===== config.mk =====
export PLATFORM = ihp-sg13g2
export DESIGN_NAME = seg_disp_sched
export DESIGN_NICKNAME = d
export VERILOG_FILES = /design/src/rtl/seg_disp_sched.sv
export SDC_FILE = /design/constraint.sdc
export NUM_CORES = 1
export LEC_CHECK = 0
export ABC_AREA = 1
export BUFFER_PORTS_ARGS = -buffer_cell sg13g2_buf_2
export CELL_PAD_IN_SITES_DETAIL_PLACEMENT = 1
export CELL_PAD_IN_SITES_GLOBAL_PLACEMENT = 1
export CORE_MARGIN = 24
export CORE_UTILIZATION = 40
export CTS_CLUSTER_SIZE = 7
export DETAILED_ROUTE_END_ITERATION = 10
export HOLD_SLACK_MARGIN = 0.08
export MAX_ROUTING_LAYER = Metal4
export PLACE_DENSITY_LB_ADDON = 0.1
export SLEW_MARGIN = 5
export SYNTH_ARGS = -nofsm -noshare
export SYNTH_HDL_FRONTEND = slang
export SYNTH_SLANG_ARGS = --single-unit

===== constraint.sdc =====
create_clock -name clk -period 1.15 [get_ports clk]
set_input_delay 0.1725 -clock clk [delete_from_list [all_inputs] [get_ports clk]]
set_output_delay 0.1725 -clock clk [all_outputs]
set_load 0.1 [all_outputs]

===== src/rtl/seg_disp_sched.sv =====
// Round-robin scheduler sharing a two-digit seven-segment display between two byte requesters.
// Optional macro SEG_BLINK_EN makes the digits blink during the show interval.
module seg_disp_sched #(
    parameter int unsigned HOLD_CYCLES  = 50000000,
    parameter int unsigned BLANK_CYCLES = 5000000,
    parameter int unsigned BLINK_HALF   = 12500000
) (
    input  logic       clk,
    input  logic       rst,
    input  logic       a_valid,
    input  logic [7:0] a_data,
    output logic       a_ready,
    input  logic       b_valid,
    input  logic [7:0] b_data,
    output logic       b_ready,
    output logic [3:0] seg_data_1,
    output logic [3:0] seg_data_2,
    output logic       seg_en,
    output logic       disp_src,
    output logic       busy
);

    localparam int unsigned MAX_HB  = (HOLD_CYCLES > BLANK_CYCLES) ? HOLD_CYCLES : BLANK_CYCLES;
    localparam int unsigned MAX_ALL = (MAX_HB > BLINK_HALF) ? MAX_HB : BLINK_HALF;
    localparam int unsigned CW      = $clog2(MAX_ALL + 1);

    localparam logic [CW-1:0] HOLD_LAST  = CW'(HOLD_CYCLES - 1);
    localparam logic [CW-1:0] BLANK_LAST = CW'((BLANK_CYCLES > 0) ? BLANK_CYCLES - 1 : 0);

    localparam logic [1:0] IDLE  = 2'd0;
    localparam logic [1:0] SHOW  = 2'd1;
    localparam logic [1:0] BLANK = 2'd2;

    logic [1:0]    state, state_nxt;
    logic [CW-1:0] cnt, cnt_nxt;
    logic          last_grant, last_grant_nxt;   // 1 = B was granted last
    logic [3:0]    seg_data_1_nxt, seg_data_2_nxt;
    logic          seg_en_nxt, disp_src_nxt, busy_nxt;
    logic          grant_a, grant_b;

`ifdef SEG_BLINK_EN
    localparam logic [CW-1:0] BLINK_LAST = CW'(BLINK_HALF - 1);
    logic [CW-1:0] bcnt, bcnt_nxt;
`endif

    // Round-robin grant; ready is suppressed while reset is asserted
    always_comb begin
        grant_a = (state == IDLE) & a_valid & (~b_valid | last_grant);
        grant_b = (state == IDLE) & b_valid & (~a_valid | ~last_grant);
        a_ready = grant_a & ~rst;
        b_ready = grant_b & ~rst;
    end

    // Next-state and next-output logic
    always_comb begin
        state_nxt      = state;
        cnt_nxt        = cnt;
        last_grant_nxt = last_grant;
        seg_data_1_nxt = seg_data_1;
        seg_data_2_nxt = seg_data_2;
        seg_en_nxt     = seg_en;
        disp_src_nxt   = disp_src;
`ifdef SEG_BLINK_EN
        bcnt_nxt       = bcnt;
`endif
        case (state)
            IDLE: begin
                seg_en_nxt = 1'b0;
                if (grant_a | grant_b) begin
                    state_nxt      = SHOW;
                    cnt_nxt        = '0;
                    last_grant_nxt = grant_b;
                    disp_src_nxt   = grant_b;
                    seg_data_1_nxt = grant_b ? b_data[7:4] : a_data[7:4];
                    seg_data_2_nxt = grant_b ? b_data[3:0] : a_data[3:0];
                    seg_en_nxt     = 1'b1;
`ifdef SEG_BLINK_EN
                    bcnt_nxt       = '0;
`endif
                end
            end
            SHOW: begin
                if (cnt == HOLD_LAST) begin
                    cnt_nxt    = '0;
                    seg_en_nxt = 1'b0;
                    state_nxt  = (BLANK_CYCLES > 0) ? BLANK : IDLE;
                end else begin
                    cnt_nxt = cnt + CW'(1);
`ifdef SEG_BLINK_EN
                    if (bcnt == BLINK_LAST) begin
                        bcnt_nxt   = '0;
                        seg_en_nxt = ~seg_en;
                    end else begin
                        bcnt_nxt = bcnt + CW'(1);
                    end
`endif
                end
            end
            BLANK: begin
                seg_en_nxt = 1'b0;
                if (cnt == BLANK_LAST) begin
                    cnt_nxt   = '0;
                    state_nxt = IDLE;
                end else begin
                    cnt_nxt = cnt + CW'(1);
                end
            end
            default: begin
                state_nxt  = IDLE;
                cnt_nxt    = '0;
                seg_en_nxt = 1'b0;
            end
        endcase
        busy_nxt = (state_nxt != IDLE);
    end

    // State and registered outputs
    always_ff @(posedge clk) begin
        if (rst) begin
            state      <= IDLE;
            cnt        <= '0;
            last_grant <= 1'b1;
            seg_data_1 <= 4'd0;
            seg_data_2 <= 4'd0;
            seg_en     <= 1'b0;
            disp_src   <= 1'b0;
            busy       <= 1'b0;
`ifdef SEG_BLINK_EN
            bcnt       <= '0;
`endif
        end else begin
            state      <= state_nxt;
            cnt        <= cnt_nxt;
            last_grant <= last_grant_nxt;
            seg_data_1 <= seg_data_1_nxt;
            seg_data_2 <= seg_data_2_nxt;
            seg_en     <= seg_en_nxt;
            disp_src   <= disp_src_nxt;
            busy       <= busy_nxt;
`ifdef SEG_BLINK_EN
            bcnt       <= bcnt_nxt;
`endif
        end
    end

endmodule

==> metrics.sh, run 1 <==
POSTLAYOUTSETUPSLACKWORST_NS=-0.3115
DIE_H_UM=148.5
DETAIL_ROUTE.DRC_VIOLATIONS=0
CTS_MADE_BUFFERS=9
VIAS=2946
SETUP_TNS_NS=-6.492
MAX_SLEW.WORST_PIN.SLEW_NS=0.2336
INSERTEDDIODECOUNT=0
POSTSYNTHCELLCOUNT=295
PLACED_CELLS=456
CLOCK_LATENCY_ON_THE_WORST_SKEW_PAIR_NS=0.24
GLOBAL_ROUTE_WIRE_LENGTH_BEFORE_REPAIR_UM=19810
FINAL_CELL_COUNT_NO_FILL=512
FIRST_GLOBAL_VIAS=2949
CRITPATHLAUNCHTYPE='flop'
VIOLATIONS='negative setup slack'
RELSLEWSLACK_PCT=90.68
SYNTH-SEQ-CELLS=40
DRV_FANOUT=0
SYN_AREA_PER_CELL_UM2=13.70
HOLD_VIOLATIONS=0
ROWS=25
WORSTPATHMAXFANOUT=5
LARGEST_NET_DEGREE_AT_THE_START_OF_GLOBAL_ROUTING=9
DIE_W_UM=148.5
CTS.CLK_SLEW.WORST_PATHS_NS=0.05
DETAILEDROUTE.FIRSTPASSITERATIONCOUNT=4
STATUS='finished with violations'
DP_HPWL_UM=8172
VIASPERCELL=5.754
CLOCKPOWERSHARE_PCT=21.9
CP_ENDPOINT_KIND='flop'
CLOCKBUFFERDEPTH=2
WORST_MIN_DELAY_PATH_CATEGORY='in -> reg'
FIRST_ITER_VIOLATIONS=237
GRT_OVERFLOW=0
YS.WARNINGS.COUNT=1
REPORT.FINAL.SLEW_VIOL_COUNT=0
MAX-VDD-IR-DROP_V=0.007521
SYNTH_SEQUENTIAL_AREA_RATIO_PCT=48.47
CLOCK_SINK_COUNT=40
ROUTABILITYCONGESTION=0.6230
GRT_ANTENNA_BEFORE_REPAIR=0
NWELLTAPS=0
PWR-SHARE-SEQ_PCT=57.9
CORE_UM2=9480
WORST-ENDPOINT-ARRIVAL_NS=1.58
CRITICALPATHCATEGORY='reg -> reg'
LAYOUT-DRIVE-GT1-SHARE_PCT=34.96
H-TREE-DEPTH=3
ROUTED_WIRELENGTH_UM=15460
TIMING.CRITICAL_PATH.REQUIRED_NS=1.27
TRITONCTS='done'
TRACK_USAGE_PCT=11.27
CTSROOTBUFFERMASTER='buf_4'
FINALCLOCKSKEW_NS=0.006812
NETS=527
AREA_GROWTH_SYN_TO_LAYOUT_PCT=60.14
COMBPWRFRAC_PCT=20.2
INTERNAL_POWER_W=0.002538
ANTENNA_VIOL_NETS_FINAL=0
SWITCHING_POWER_W=0.0008516
WORST_CASE_SETUP_SLACK_AFTER_PLACEMENT_NS=-0.3200
FMAXACHIEVABLE_GHz=0.6842
INITIAL_UTILIZATION_PCT=42.64
POWER_SWITCHING_SHARE_PCT=25.12
AVGROUTEDWIREPERCELL_UM=30.20
SYNTH-MAIN-FF-CELL='dfrbpq_1'
CAP_VIOL_MAX_COUNT=0
CTS-HOLD-FIX-BUFFERS=0
FLOORPLAN.DIE_AREA_UM2=22060
GRT_SETUP_UNREPAIRED='true'
MAPPEDNETLISTAREA_UM2=4042
PLACE.PORT_BUFFERS=32
SETUP_VIOL_COUNT_FINAL=32
POWER.DENSITY_nW_PER_UM2=523.6
NETLIST-CELL-TYPE-COUNT=23
TIMING.FINAL.CRIT_PERIOD_NS=1.461
IO_PINS=33
LAYOUT_WORST_PATH_CYCLE_SHARE_PCT=127.1
FILLERINSTANCES=679
CELLLEAKAGEPOWER_nW=159.8
worst max-delay path: stages, from the launching register on:
cell	delay, ns
dfrbpq_1	0.22
inv_1	0.09
nor3_1	0.16
nand2_2	0.08
nor2_2	0.12
nand4_1	0.13
buf_2	0.13
nor3_2	0.15
nand3_1	0.13
nand2_1	0.06
a21oi_1	0.06
through the flow:
| step | cell area [µm²] | util [%] | hold WS (ns) | power [W] |
|---|---|---|---|---|
| 2_1_floorplan | 4378 | - | 0.2727 | 0.002286 |
| 3_3_place_gp | 5334 | 56.27 | 0.2858 | 0.002445 |
| 3_5_place_dp | 5334 | 56.27 | 0.2930 | 0.002457 |
| 4_1_cts | 6129 | 64.65 | 0.1202 | 0.003248 |
| 5_1_grt | 6474 | 68.29 | 0.1172 | 0.003490 |
| 6_report | 6474 | 68.29 | 0.1401 | 0.003390 |
synth_stat cells (4+ instances only):
cell type / n / area share (%)
nand4_1: 7 / 1.9
nor3_2: 4 / 1.6
inv_1: 42 / 5.7
dfrbpq_1: 40 / 48
nand2b_1: 17 / 3.8
a21oi_1: 24 / 5.4
nor3_1: 22 / 4.9
nor2_1: 34 / 6.1
buf_1: 4 / 0.72
nand2_2: 4 / 1.1
o21ai_1: 6 / 1.3
nor4_1: 5 / 1.3
nand3_1: 23 / 5.2
nand2_1: 49 / 8.8
layout make-up:
type | instances | area [µm²] | area share (%)
Clock buffer | 16 | 181.4 | 2.803
Inverter | 43 | 286.7 | 4.428
Multi-Input combinational cell | 204 | 2130 | 32.90
Sequential cell | 40 | 1974 | 30.49
Tie cell | 40 | 290.3 | 4.484
Timing Repair Buffer | 169 | 1611 | 24.89
path summary, 6_finish.rpt:
path | startpoint | end | slack (ns) | cells after the start
max | cnt[7]$_SDFFE_PP0P_ | cnt[25]$_SDFFE_PP0P_ | -0.31 | 10
min | rst | seg_en$_SDFFE_PP0P_ | 0.14 | 2
max reg2reg | cnt[7]$_SDFFE_PP0P_ | cnt[25]$_SDFFE_PP0P_ | -0.31 | 10
min reg2reg | seg_data_2[0]$_SDFFE_PP0P_ | seg_data_2[0]$_SDFFE_PP0P_ | 0.32 | 2
layout by cell type, fill, tap and decap left out, types with 16 or more instances in the layout:
master,count
nor2_2,21
buf_2,45
nor3_2,22
nand2_1,30
nand2_2,23
nand3_1,23
buf_1,111
dfrbpq_1,32
nand2b_1,17
tiehi,40
inv_1,26
nor2_1,16
kinds of logic (layout without fill, tap and decap cells):
family	Yosys count	in the layout	share of synthesized area, %
AOI/OAI and AO/OA	32	32	7.361
xor gates and xnor gates	1	1	0.3591
buffers and inverters	50	228	7.226
DFF	40	40	48.47
other	1	40	0.1795
and+or+nand+nor	171	171	36.40
layer usage:
metal	up-vias	wire (µm)	GRT usage (%)	part of all wire (%)
Metal2	1437	8898	22.60	58
Metal3	133	5297	10.92	34
Metal4	0	1267	0.3972	8.2
Metal5	-	0	-	0
Metal1	1376	-	-	-
state kept, by name (all words and copies together), names as in the netlist:
| signal | flops |
|---|---|
| seg_en | 1 |
| state | 2 |
| seg_data_1 | 4 |
| disp_src | 1 |
| busy | 1 |
| cnt | 26 |
| seg_data_2 | 4 |
| last_grant | 1 |
power by group through the flow:
stage                     clock, W  combinational [W]  sequential [W]
after floorplan                  0           0.000177         0.00211
after global placement           0           0.000466         0.00198
after detailed placement         0           0.000476         0.00198
after CTS                 0.000733           0.000559         0.00196
after global routing      0.000805           0.000722         0.00196
final                     0.000744           0.000684         0.00196
timing repair:
item,in CTS,in global routing
pin swaps,32,37
gates resized for setup,74,61
setup endpoints to repair,28,41
cloned,0,0
setup buffers,42,19
Power figures use the tool's default switching activity.
==> run 2: changes to the inputs <==
--- a/config.mk
+++ b/config.mk
@@ -11,6 +11,7 @@
 export CELL_PAD_IN_SITES_GLOBAL_PLACEMENT = 1
 export CORE_MARGIN = 24
 export CORE_UTILIZATION = 40
+export CTS_CLUSTER_DIAMETER = 200
 export CTS_CLUSTER_SIZE = 7
 export DETAILED_ROUTE_END_ITERATION = 10
 export HOLD_SLACK_MARGIN = 0.08
==> constraint.sdc (replaced) <==
create_clock -name clk -period 1.15 [get_ports clk]
set_input_delay 0.115 -clock clk [delete_from_list [all_inputs] [get_ports clk]]
set_output_delay 0.115 -clock clk [all_outputs]
set_load 0.1 [all_outputs]
==> metrics.sh, run 2 (synthesis results as in run 1) <==
CP_ENDPOINT_KIND='flop'
DETAILEDROUTE.FIRSTPASSITERATIONCOUNT=4  # unchanged
CLOCK_SINK_COUNT=40  # unchanged
PWR-SHARE-SEQ_PCT=58.5  # +0.6 points
REG.LARGEST.LIST='cnt x26, seg_data_1 x4, seg_data_2 x4'
CPMOSTUSEDCELL='nand3_1'
CRITPATHLAUNCHTYPE='flop'
DIE_W_UM=148.5  # unchanged
WORST_CASE_SETUP_SLACK_AFTER_PLACEMENT_NS=-0.2858  # +0.03422 ns
DETAIL_ROUTE.DRC_VIOLATIONS=0  # unchanged
NETS=522  # -0.95%
CLOCK_LATENCY_ON_THE_WORST_SKEW_PAIR_NS=0.24  # about the same
INSERTEDDIODECOUNT=0  # unchanged
PLACED_CELLS=459  # +0.66%
TRITONCTS='done'
WORSTPATHMAXFANOUT=4  # -1
ROWS=25  # unchanged
TRACK_USAGE_PCT=10.41  # -0.86 points
CLOCKPOWERSHARE_PCT=22.1  # +0.2 points
NWELLTAPS=0  # unchanged
STATUS='finished with violations'
FMAXACHIEVABLE_GHz=0.6454  # -5.7%
REPORT.FINAL.SLEW_VIOL_COUNT=0  # unchanged
VIOLATIONS='negative setup slack'
MOST-COMMON-LAYOUT-CELLS='112 x buf_1, 43 x buf_2, 40 x tiehi'
TIMING.FINAL.CRIT_PERIOD_NS=1.549  # +0.08786 ns
MAX_SLEW.WORST_PIN.SLEW_NS=0.2253  # -0.008235 ns
WORST-R2R-CELL-COUNT=12  # +2
MIN_DELAY_PATH_DEPTH=4  # +2
HOLDWS_NS=0.1448  # +0.004792 ns
WORST_MIN_DELAY_PATH_CATEGORY='in -> reg'
AREA_GROWTH_SYN_TO_LAYOUT_PCT=57.59
CTS.CLK_SLEW.WORST_PATHS_NS=0.05  # about the same
RELSLEWSLACK_PCT=91.01  # +0.33 points
SETUP_VIOL_COUNT_FINAL=31  # -3.1%
FINAL_COMMON_CELL='buf_1'
ROUTABILITYCONGESTION=0.6129  # -1.6%
POSTLAYOUTSETUPSLACKWORST_NS=-0.3993  # -0.08786 ns
LARGEST_REGISTER_FF_COUNT=26  # unchanged
AVGROUTEDWIREPERCELL_UM=28.52  # -5.6%
IO_PINS=33  # unchanged
CTSROOTBUFFERMASTER='buf_4'
COMBPWRFRAC_PCT=19.4  # -0.8 points
WORST-ENDPOINT-ARRIVAL_NS=1.66  # +0.08 ns
PLACE.PORT_BUFFERS=32  # unchanged
TIMING.CRITICAL_PATH.REQUIRED_NS=1.26  # about the same
ANTENNA_VIOL_NETS_FINAL=0  # unchanged
VIASPERCELL=5.761  # +0.13%
FINALCLOCKSKEW_NS=0.009734  # +0.002921 ns
LARGEST_NET_DEGREE_AT_THE_START_OF_GLOBAL_ROUTING=9  # unchanged
FILLERINSTANCES=681  # +0.29%
FIRST_ITER_VIOLATIONS=169  # -29%
LAYOUT_WORST_PATH_CYCLE_SHARE_PCT=134.7  # +7.6 points
MAX_STAGE_DELAY_NS=0.21  # about the same
CAP_VIOL_MAX_COUNT=0  # unchanged
POWER_SWITCHING_SHARE_PCT=24.48  # -0.64 points
GLOBAL_ROUTE_WIRE_LENGTH_BEFORE_REPAIR_UM=18580  # -6.2%
WORSTPATHCELLLIST='nand2_2 > nor2_2 > nand3_1 > buf_4 > buf_8 > nor2_2 > nand3_1 > nor3_2 > nand3_1 > nor3_2 > nor2b_1 > nor2_1'
DP_HPWL_UM=7819  # -4.3%
CPMAXSTAGEDELAYCELL='dfrbpq_1'
MAX-VDD-IR-DROP_V=0.01062  # +41%
CTS_MADE_BUFFERS=9  # unchanged
DIE_H_UM=148.5  # unchanged
LAYOUT-DRIVE-GT1-SHARE_PCT=32.74  # -2.2 points
CORE_UM2=9480  # unchanged
H-TREE-DEPTH=3  # unchanged
FLOORPLAN.DIE_AREA_UM2=22060  # unchanged
GRT_SETUP_UNREPAIRED='true'
DRV_FANOUT=0  # unchanged
CRITICALPATHCATEGORY='reg -> reg'
GRT_OVERFLOW=0  # unchanged
CELLLEAKAGEPOWER_nW=166.1  # +4.0%
VIAS=2921  # -0.85%
CLOCKBUFFERDEPTH=2  # unchanged
ROUTED_WIRELENGTH_UM=14460  # -6.5%
FINAL_CELL_COUNT_NO_FILL=507  # -0.98%
HOLD_VIOLATIONS=0  # unchanged
FIRST_GLOBAL_VIAS=2771  # -6.0%
INITIAL_UTILIZATION_PCT=42.64  # unchanged
GRT_ANTENNA_BEFORE_REPAIR=0  # unchanged
SWITCHING_POWER_W=0.0008196  # -3.8%
INTERNAL_POWER_W=0.002528  # -0.41%
LARGEST-REGISTER='cnt'
POWER.DENSITY_nW_PER_UM2=525.4  # +0.35%
==> run 2: final cells by class <==
cell class | instances | area (µm²) | area share [%]
multi-input combinational | 204 | 2103 | 33.01
sequential | 40 | 1974 | 30.99
timing repair buffer | 164 | 1539 | 24.15
tie | 40 | 290.3 | 4.557
inverter | 43 | 283.0 | 4.443
clock buffer | 16 | 181.4 | 2.848
==> run 2: per-layer routing <==
metal | share of wire [%] | track usage (%) | up-vias | wire length [µm]
Metal5 | 0 | - | - | 0
Metal1 | - | - | 1368 | -
Metal2 | 58 | 21.14 | 1411 | 8367
Metal3 | 35 | 10.00 | 142 | 5122
Metal4 | 6.7 | 0.2091 | 0 | 971
==> run 2: metrics by stage <==
step | TNS [ns] | cell area [µm²] | utilization (%) | total power (W)
after floorplan | -0.4958 | 4355 | - | 0.002284
after global placement | -2.834 | 5338 | 56.31 | 0.002445
after detailed placement | -4.045 | 5338 | 56.31 | 0.002456
after CTS | -2.367 | 6004 | 63.33 | 0.003228
after global routing | -9.980 | 6370 | 67.20 | 0.003452
final | -6.829 | 6370 | 67.20 | 0.003347
==> run 2: worst max-delay path: cells and delay by family, from the launching register on <==
| kind | cells | cell delay (ns) |
|---|---|---|
| buf+inv | 2 | 0.21 |
| simple gates | 10 | 1.03 |
| flops | 1 | 0.21 |
==> run 2: worst paths after layout <==
check	start	to	slack (ns)
hold reg to reg	seg_data_2[0]$_SDFFE_PP0P_	seg_data_2[0]$_SDFFE_PP0P_	0.32
setup / recovery	cnt[2]$_SDFFE_PP0P_	cnt[23]$_SDFFE_PP0P_	-0.40
setup reg to reg	cnt[2]$_SDFFE_PP0P_	cnt[23]$_SDFFE_PP0P_	-0.40
hold / removal	b_data[4]	seg_data_1[0]$_SDFFE_PP0P_	0.14
==> run 2: repair_timing <==
| item | CTS | global route |
|---|---|---|
| endpoints found under the hold margin | 1 | 0 |
| setup buffers | 20 | 27 |
| pin swaps | 21 | 50 |
| gates resized for setup | 67 | 59 |
| endpoints found under the setup margin | 28 | 41 |
| hold buffers | 1 | 0 |
==> run 2: power by group through the flow <==
stage	logic (W)	registers (W)	clock network (W)
2_1_floorplan	0.000177	0.00211	0
3_3_place_gp	0.000468	0.00198	0
3_5_place_dp	0.000477	0.00198	0
4_1_cts	0.000556	0.00195	0.000717
5_1_grt	0.000693	0.00196	0.000799
6_report	0.000650	0.00196	0.000739
==> run 3: changes to the inputs <==
--- a/config.mk
+++ b/config.mk
@@ -5,12 +5,11 @@
 export SDC_FILE = /design/constraint.sdc
 export NUM_CORES = 1
 export LEC_CHECK = 0
-export ABC_AREA = 1
 export BUFFER_PORTS_ARGS = -buffer_cell sg13g2_buf_2
 export CELL_PAD_IN_SITES_DETAIL_PLACEMENT = 1
 export CELL_PAD_IN_SITES_GLOBAL_PLACEMENT = 1
 export CORE_MARGIN = 24
-export CORE_UTILIZATION = 40
+export CORE_UTILIZATION = 41
 export CTS_CLUSTER_DIAMETER = 200
 export CTS_CLUSTER_SIZE = 7
 export DETAILED_ROUTE_END_ITERATION = 10
==> metrics.sh, run 3 <==
STATUS='finished with violations'
VIOLATIONS='negative setup slack'
CTSROOTBUFFERMASTER='buf_4'
TRITONCTS='done'
DETAILEDROUTE.FIRSTPASSITERATIONCOUNT=4  # unchanged
VIAS=2335  # -20%
GRT_OVERFLOW=0  # unchanged
DIE_H_UM=147.8  # -0.50%
WORST-ENDPOINT-ARRIVAL_NS=1.42  # -0.24 ns
FIRST_ITER_VIOLATIONS=153  # -9.5%
ROWS=25  # unchanged
SETUP_VIOL_COUNT_FINAL=22  # -29%
WORSTPATHMAXFANOUT=4  # unchanged
SYNTH.CELLS.MOST_FREQUENT='50 x nor2_1, 40 x dfrbpq_1, 20 x nand2_1'
YS.WARNINGS.COUNT=1  # unchanged
CLOCK_SINK_COUNT=40  # unchanged
SYN_AREA_PER_CELL_UM2=16.33  # +19%
ROUTABILITYCONGESTION=0.6591  # +7.5%
POSTSYNTHCELLCOUNT=250  # -15%
FLOORPLAN.DIE_AREA_UM2=21840  # -1.0%
CAP_VIOL_MAX_COUNT=0  # unchanged
INITIAL_UTILIZATION_PCT=43.48  # +0.84 points
CTS_MADE_BUFFERS=9  # unchanged
DIE_W_UM=147.8  # -0.50%
LARGEST_NET_DEGREE_AT_THE_START_OF_GLOBAL_ROUTING=9  # unchanged
SYNTH_TOP_CELLS_BY_AREA='dfrbpq_1 48%, nor2_1 8.9%, mux2_1 4.4%'
WORST-R2R-SETUP-SLACK_NS=-0.16  # +0.24 ns
POST_DP_CELL_AREA_UM2=5247  # -1.7%
GLOBAL_ROUTE_WIRE_LENGTH_BEFORE_REPAIR_UM=15750  # -15%
SETUP_TNS_NS=-2.667  # +4.162 ns
WL_METAL2_UM=5516  # -34%
CRITICALPATHCATEGORY='reg -> reg'
ROUTED_WIRELENGTH_UM=9841  # -32%
SYNTH-SEQ-CELLS=40  # unchanged
DESTINATION_OF_THE_WORST_REGISTER_TO_REGISTER_TIMING_PATH='cnt[17]$_SDFFE_PP0P_'
CRITPATHLAUNCHTYPE='flop'
POSTLAYOUTSETUPSLACKWORST_NS=-0.1598  # +0.2396 ns
RELSLEWSLACK_PCT=91.09  # about the same
WORSTHOLDENDPOINT='seg_data_2[3]$_SDFFE_PP0P_'
H-TREE-DEPTH=3  # unchanged
INSERTEDDIODECOUNT=0  # unchanged
FIRST_GLOBAL_VIAS=2511  # -9.4%
AREA_GROWTH_SYN_TO_LAYOUT_PCT=47.29
HOLD_VIOLATIONS=0  # unchanged
CP_ENDPOINT_KIND='flop'
MAX_SLEW.WORST_PIN.SLEW_NS=0.2233  # -0.002023 ns
WORST_CASE_SETUP_SLACK_AFTER_PLACEMENT_NS=-0.2383  # +0.04748 ns
CLOCKBUFFERDEPTH=2  # unchanged
SYNTH-MAIN-FF-CELL='dfrbpq_1'
MIN_DELAY_PATH_DEPTH=3  # -1
SYNTH_SEQUENTIAL_AREA_RATIO_PCT=48.00  # -0.47 points
WORST-R2R-CELL-COUNT=8  # -4
POWER.DENSITY_nW_PER_UM2=520.7  # -0.91%
MAPPEDNETLISTAREA_UM2=4082  # +0.99%
ANTENNA_VIOL_NETS_FINAL=0  # unchanged
CORE_UM2=9390  # -0.96%
FINALCLOCKSKEW_NS=0.009453  # -0.0002801 ns
DP_HPWL_UM=7380  # -5.6%
METAL3_LENGTH_UM=4008  # -22%
GRT_ANTENNA_BEFORE_REPAIR=0  # unchanged
DETAIL_ROUTE.DRC_VIOLATIONS=0  # unchanged
CELLLEAKAGEPOWER_nW=196.5  # +18%
NETS=455  # -13%
IO_PINS=33  # unchanged
LARGEST-REGISTER='cnt'
TIMING.CRITICAL_PATH.REQUIRED_NS=1.26  # about the same
RR_STARTPOINT='cnt[5]$_SDFFE_PP0P_'
SYNTH_MOST_COMMON_CELL='nor2_1'
CTS.CLK_SLEW.WORST_PATHS_NS=0.05  # about the same
MAX-VDD-IR-DROP_V=0.007912  # -25%
VIASPERCELL=5.307  # -7.9%
TRACK_USAGE_PCT=8.858  # -1.6 points
POSTLAYOUTCELLAREA_UM2=6013  # -5.6%
POSTLAYOUTCOREUTIL_PCT=64.04  # -3.2 points
LARGEST_REGISTER_FF_COUNT=26  # unchanged
WORST_MIN_DELAY_PATH_CATEGORY='in -> reg'
SYNTH_TOP_CELL_AREA_SHARE_PCT=48.00  # -0.47 points
FINAL_COMMON_CELL='buf_1'
CLOCK_LATENCY_ON_THE_WORST_SKEW_PAIR_NS=0.24  # about the same
FMAXACHIEVABLE_GHz=0.7635  # +18%
NWELLTAPS=0  # unchanged
LAYOUT-DRIVE-GT1-SHARE_PCT=26.82  # -5.9 points
DRV_FANOUT=0  # unchanged
TIMING.FINAL.CRIT_PERIOD_NS=1.310  # -0.2396 ns
REPORT.FINAL.SLEW_VIOL_COUNT=0  # unchanged
SYNTH_LARGEST_AREA_CELL='dfrbpq_1'
NETLIST-CELL-TYPE-COUNT=32  # +39%
DR_WL_METAL4_UM=316  # -67%
PLACE.PORT_BUFFERS=32  # unchanged
GRT_SETUP_UNREPAIRED='true'
MOST-COMMON-LAYOUT-CELLS='84 x buf_1, 45 x buf_2, 40 x tiehi'
TIMING.HOLD.WORST.START='b_data[3]'
AVGROUTEDWIREPERCELL_UM=22.37  # -22%
TOP_SIGNAL_LAYER_USED='Metal4'
LAYOUT_WORST_PATH_CYCLE_SHARE_PCT=113.9  # -21 points
REG.LARGEST.LIST='cnt x26, seg_data_1 x4, seg_data_2 x4'
[run 3: cell count changes in the layout (fill, tap and decap cells not counted), moves of 11 or more]
cell,change
buf_1,-28
nand2_1,-19
nor2_1,+17
inv_1,-16
inv_2,-15
nand2_2,-14
nand2b_1,-14
nand3_1,-13
nor3_2,-11
[run 3: area by class of cell]
class | instances | area [µm²]
clock buffers | 16 | 181.4
inverters | 8 | 43.55
repair buffers | 144 | 1377
fillers | 655 | 3377
tie cells | 40 | 290.3
multi-input cells | 192 | 2152
flip-flops and latches | 40 | 1969
[run 3: cell families (layout without fill, tap and decap cells)]
logic type	count (synthesis)	count (layout)	share of synthesized area, %
compound gates	18	18	4.222
xor+xnor	19	19	6.756
buf+inv	17	168	3.556
flops	40	40	48.00
mux	10	10	4.444
other cells	1	40	0.1778
simple gates	145	145	32.84
[run 3: metal layers]
| layer | vias up | global-route usage, % |
|---|---|---|
| Metal1 | 1241 | - |
| Metal2 | 1039 | 16.94 |
| Metal5 | - | - |
| Metal4 | 0 | 0.1686 |
| Metal3 | 55 | 9.322 |
[run 3: worst max-delay path by stage]
stage	startpoint	endpoint	slack [ns]	cells after the start
after floorplan	state[1]$_SDFF_PP0_	cnt[15]$_SDFFE_PP0P_	-0.02	9
after global routing	cnt[24]$_SDFFE_PP0P_	cnt[14]$_SDFFE_PP0P_	-0.29	8
final	cnt[5]$_SDFFE_PP0P_	cnt[17]$_SDFFE_PP0P_	-0.16	8
after global placement	cnt[7]$_SDFFE_PP0P_	cnt[9]$_SDFFE_PP0P_	-0.23	7
after detailed placement	cnt[7]$_SDFFE_PP0P_	cnt[14]$_SDFFE_PP0P_	-0.24	6
after CTS	cnt[7]$_SDFFE_PP0P_	cnt[9]$_SDFFE_PP0P_	-0.14	7
[run 3: repair_timing]
action	CTS	global route
hold buffers	7	1
setup buffers	16	14
pin swaps	31	27
endpoints found under the hold margin	7	1
setup endpoints to repair	28	36
resized for setup	34	24
[run 3: report_power, final]
| part | internal, W | switching [W] |
|---|---|---|
| clock | 0.000355 | 0.000345 |
| combinational | 0.000174 | 0.000305 |
| sequential | 0.00194 | 0.0000151 |
| total | 0.00246 | 0.000666 |
[run 3: per-stage QoR]
stage               hold WS [ns]  total power (W)  instances
floorplan                 0.2380         0.002263        289
global placement          0.2856         0.002397        389
detailed placement        0.2879         0.002403        389
CTS                      0.08109         0.003134        428
global route             0.09985         0.003244        440
finish                   0.08787         0.003131        440
[run 3: worst max-delay path, cell delays in order, from the launching register on]
cell      delay (ns)
dfrbpq_1        0.18
and4_2          0.22
buf_2           0.10
nand4_1         0.13
buf_4           0.12
buf_8           0.08
nor4_2          0.17
a221oi_1        0.13
nand2_1         0.07
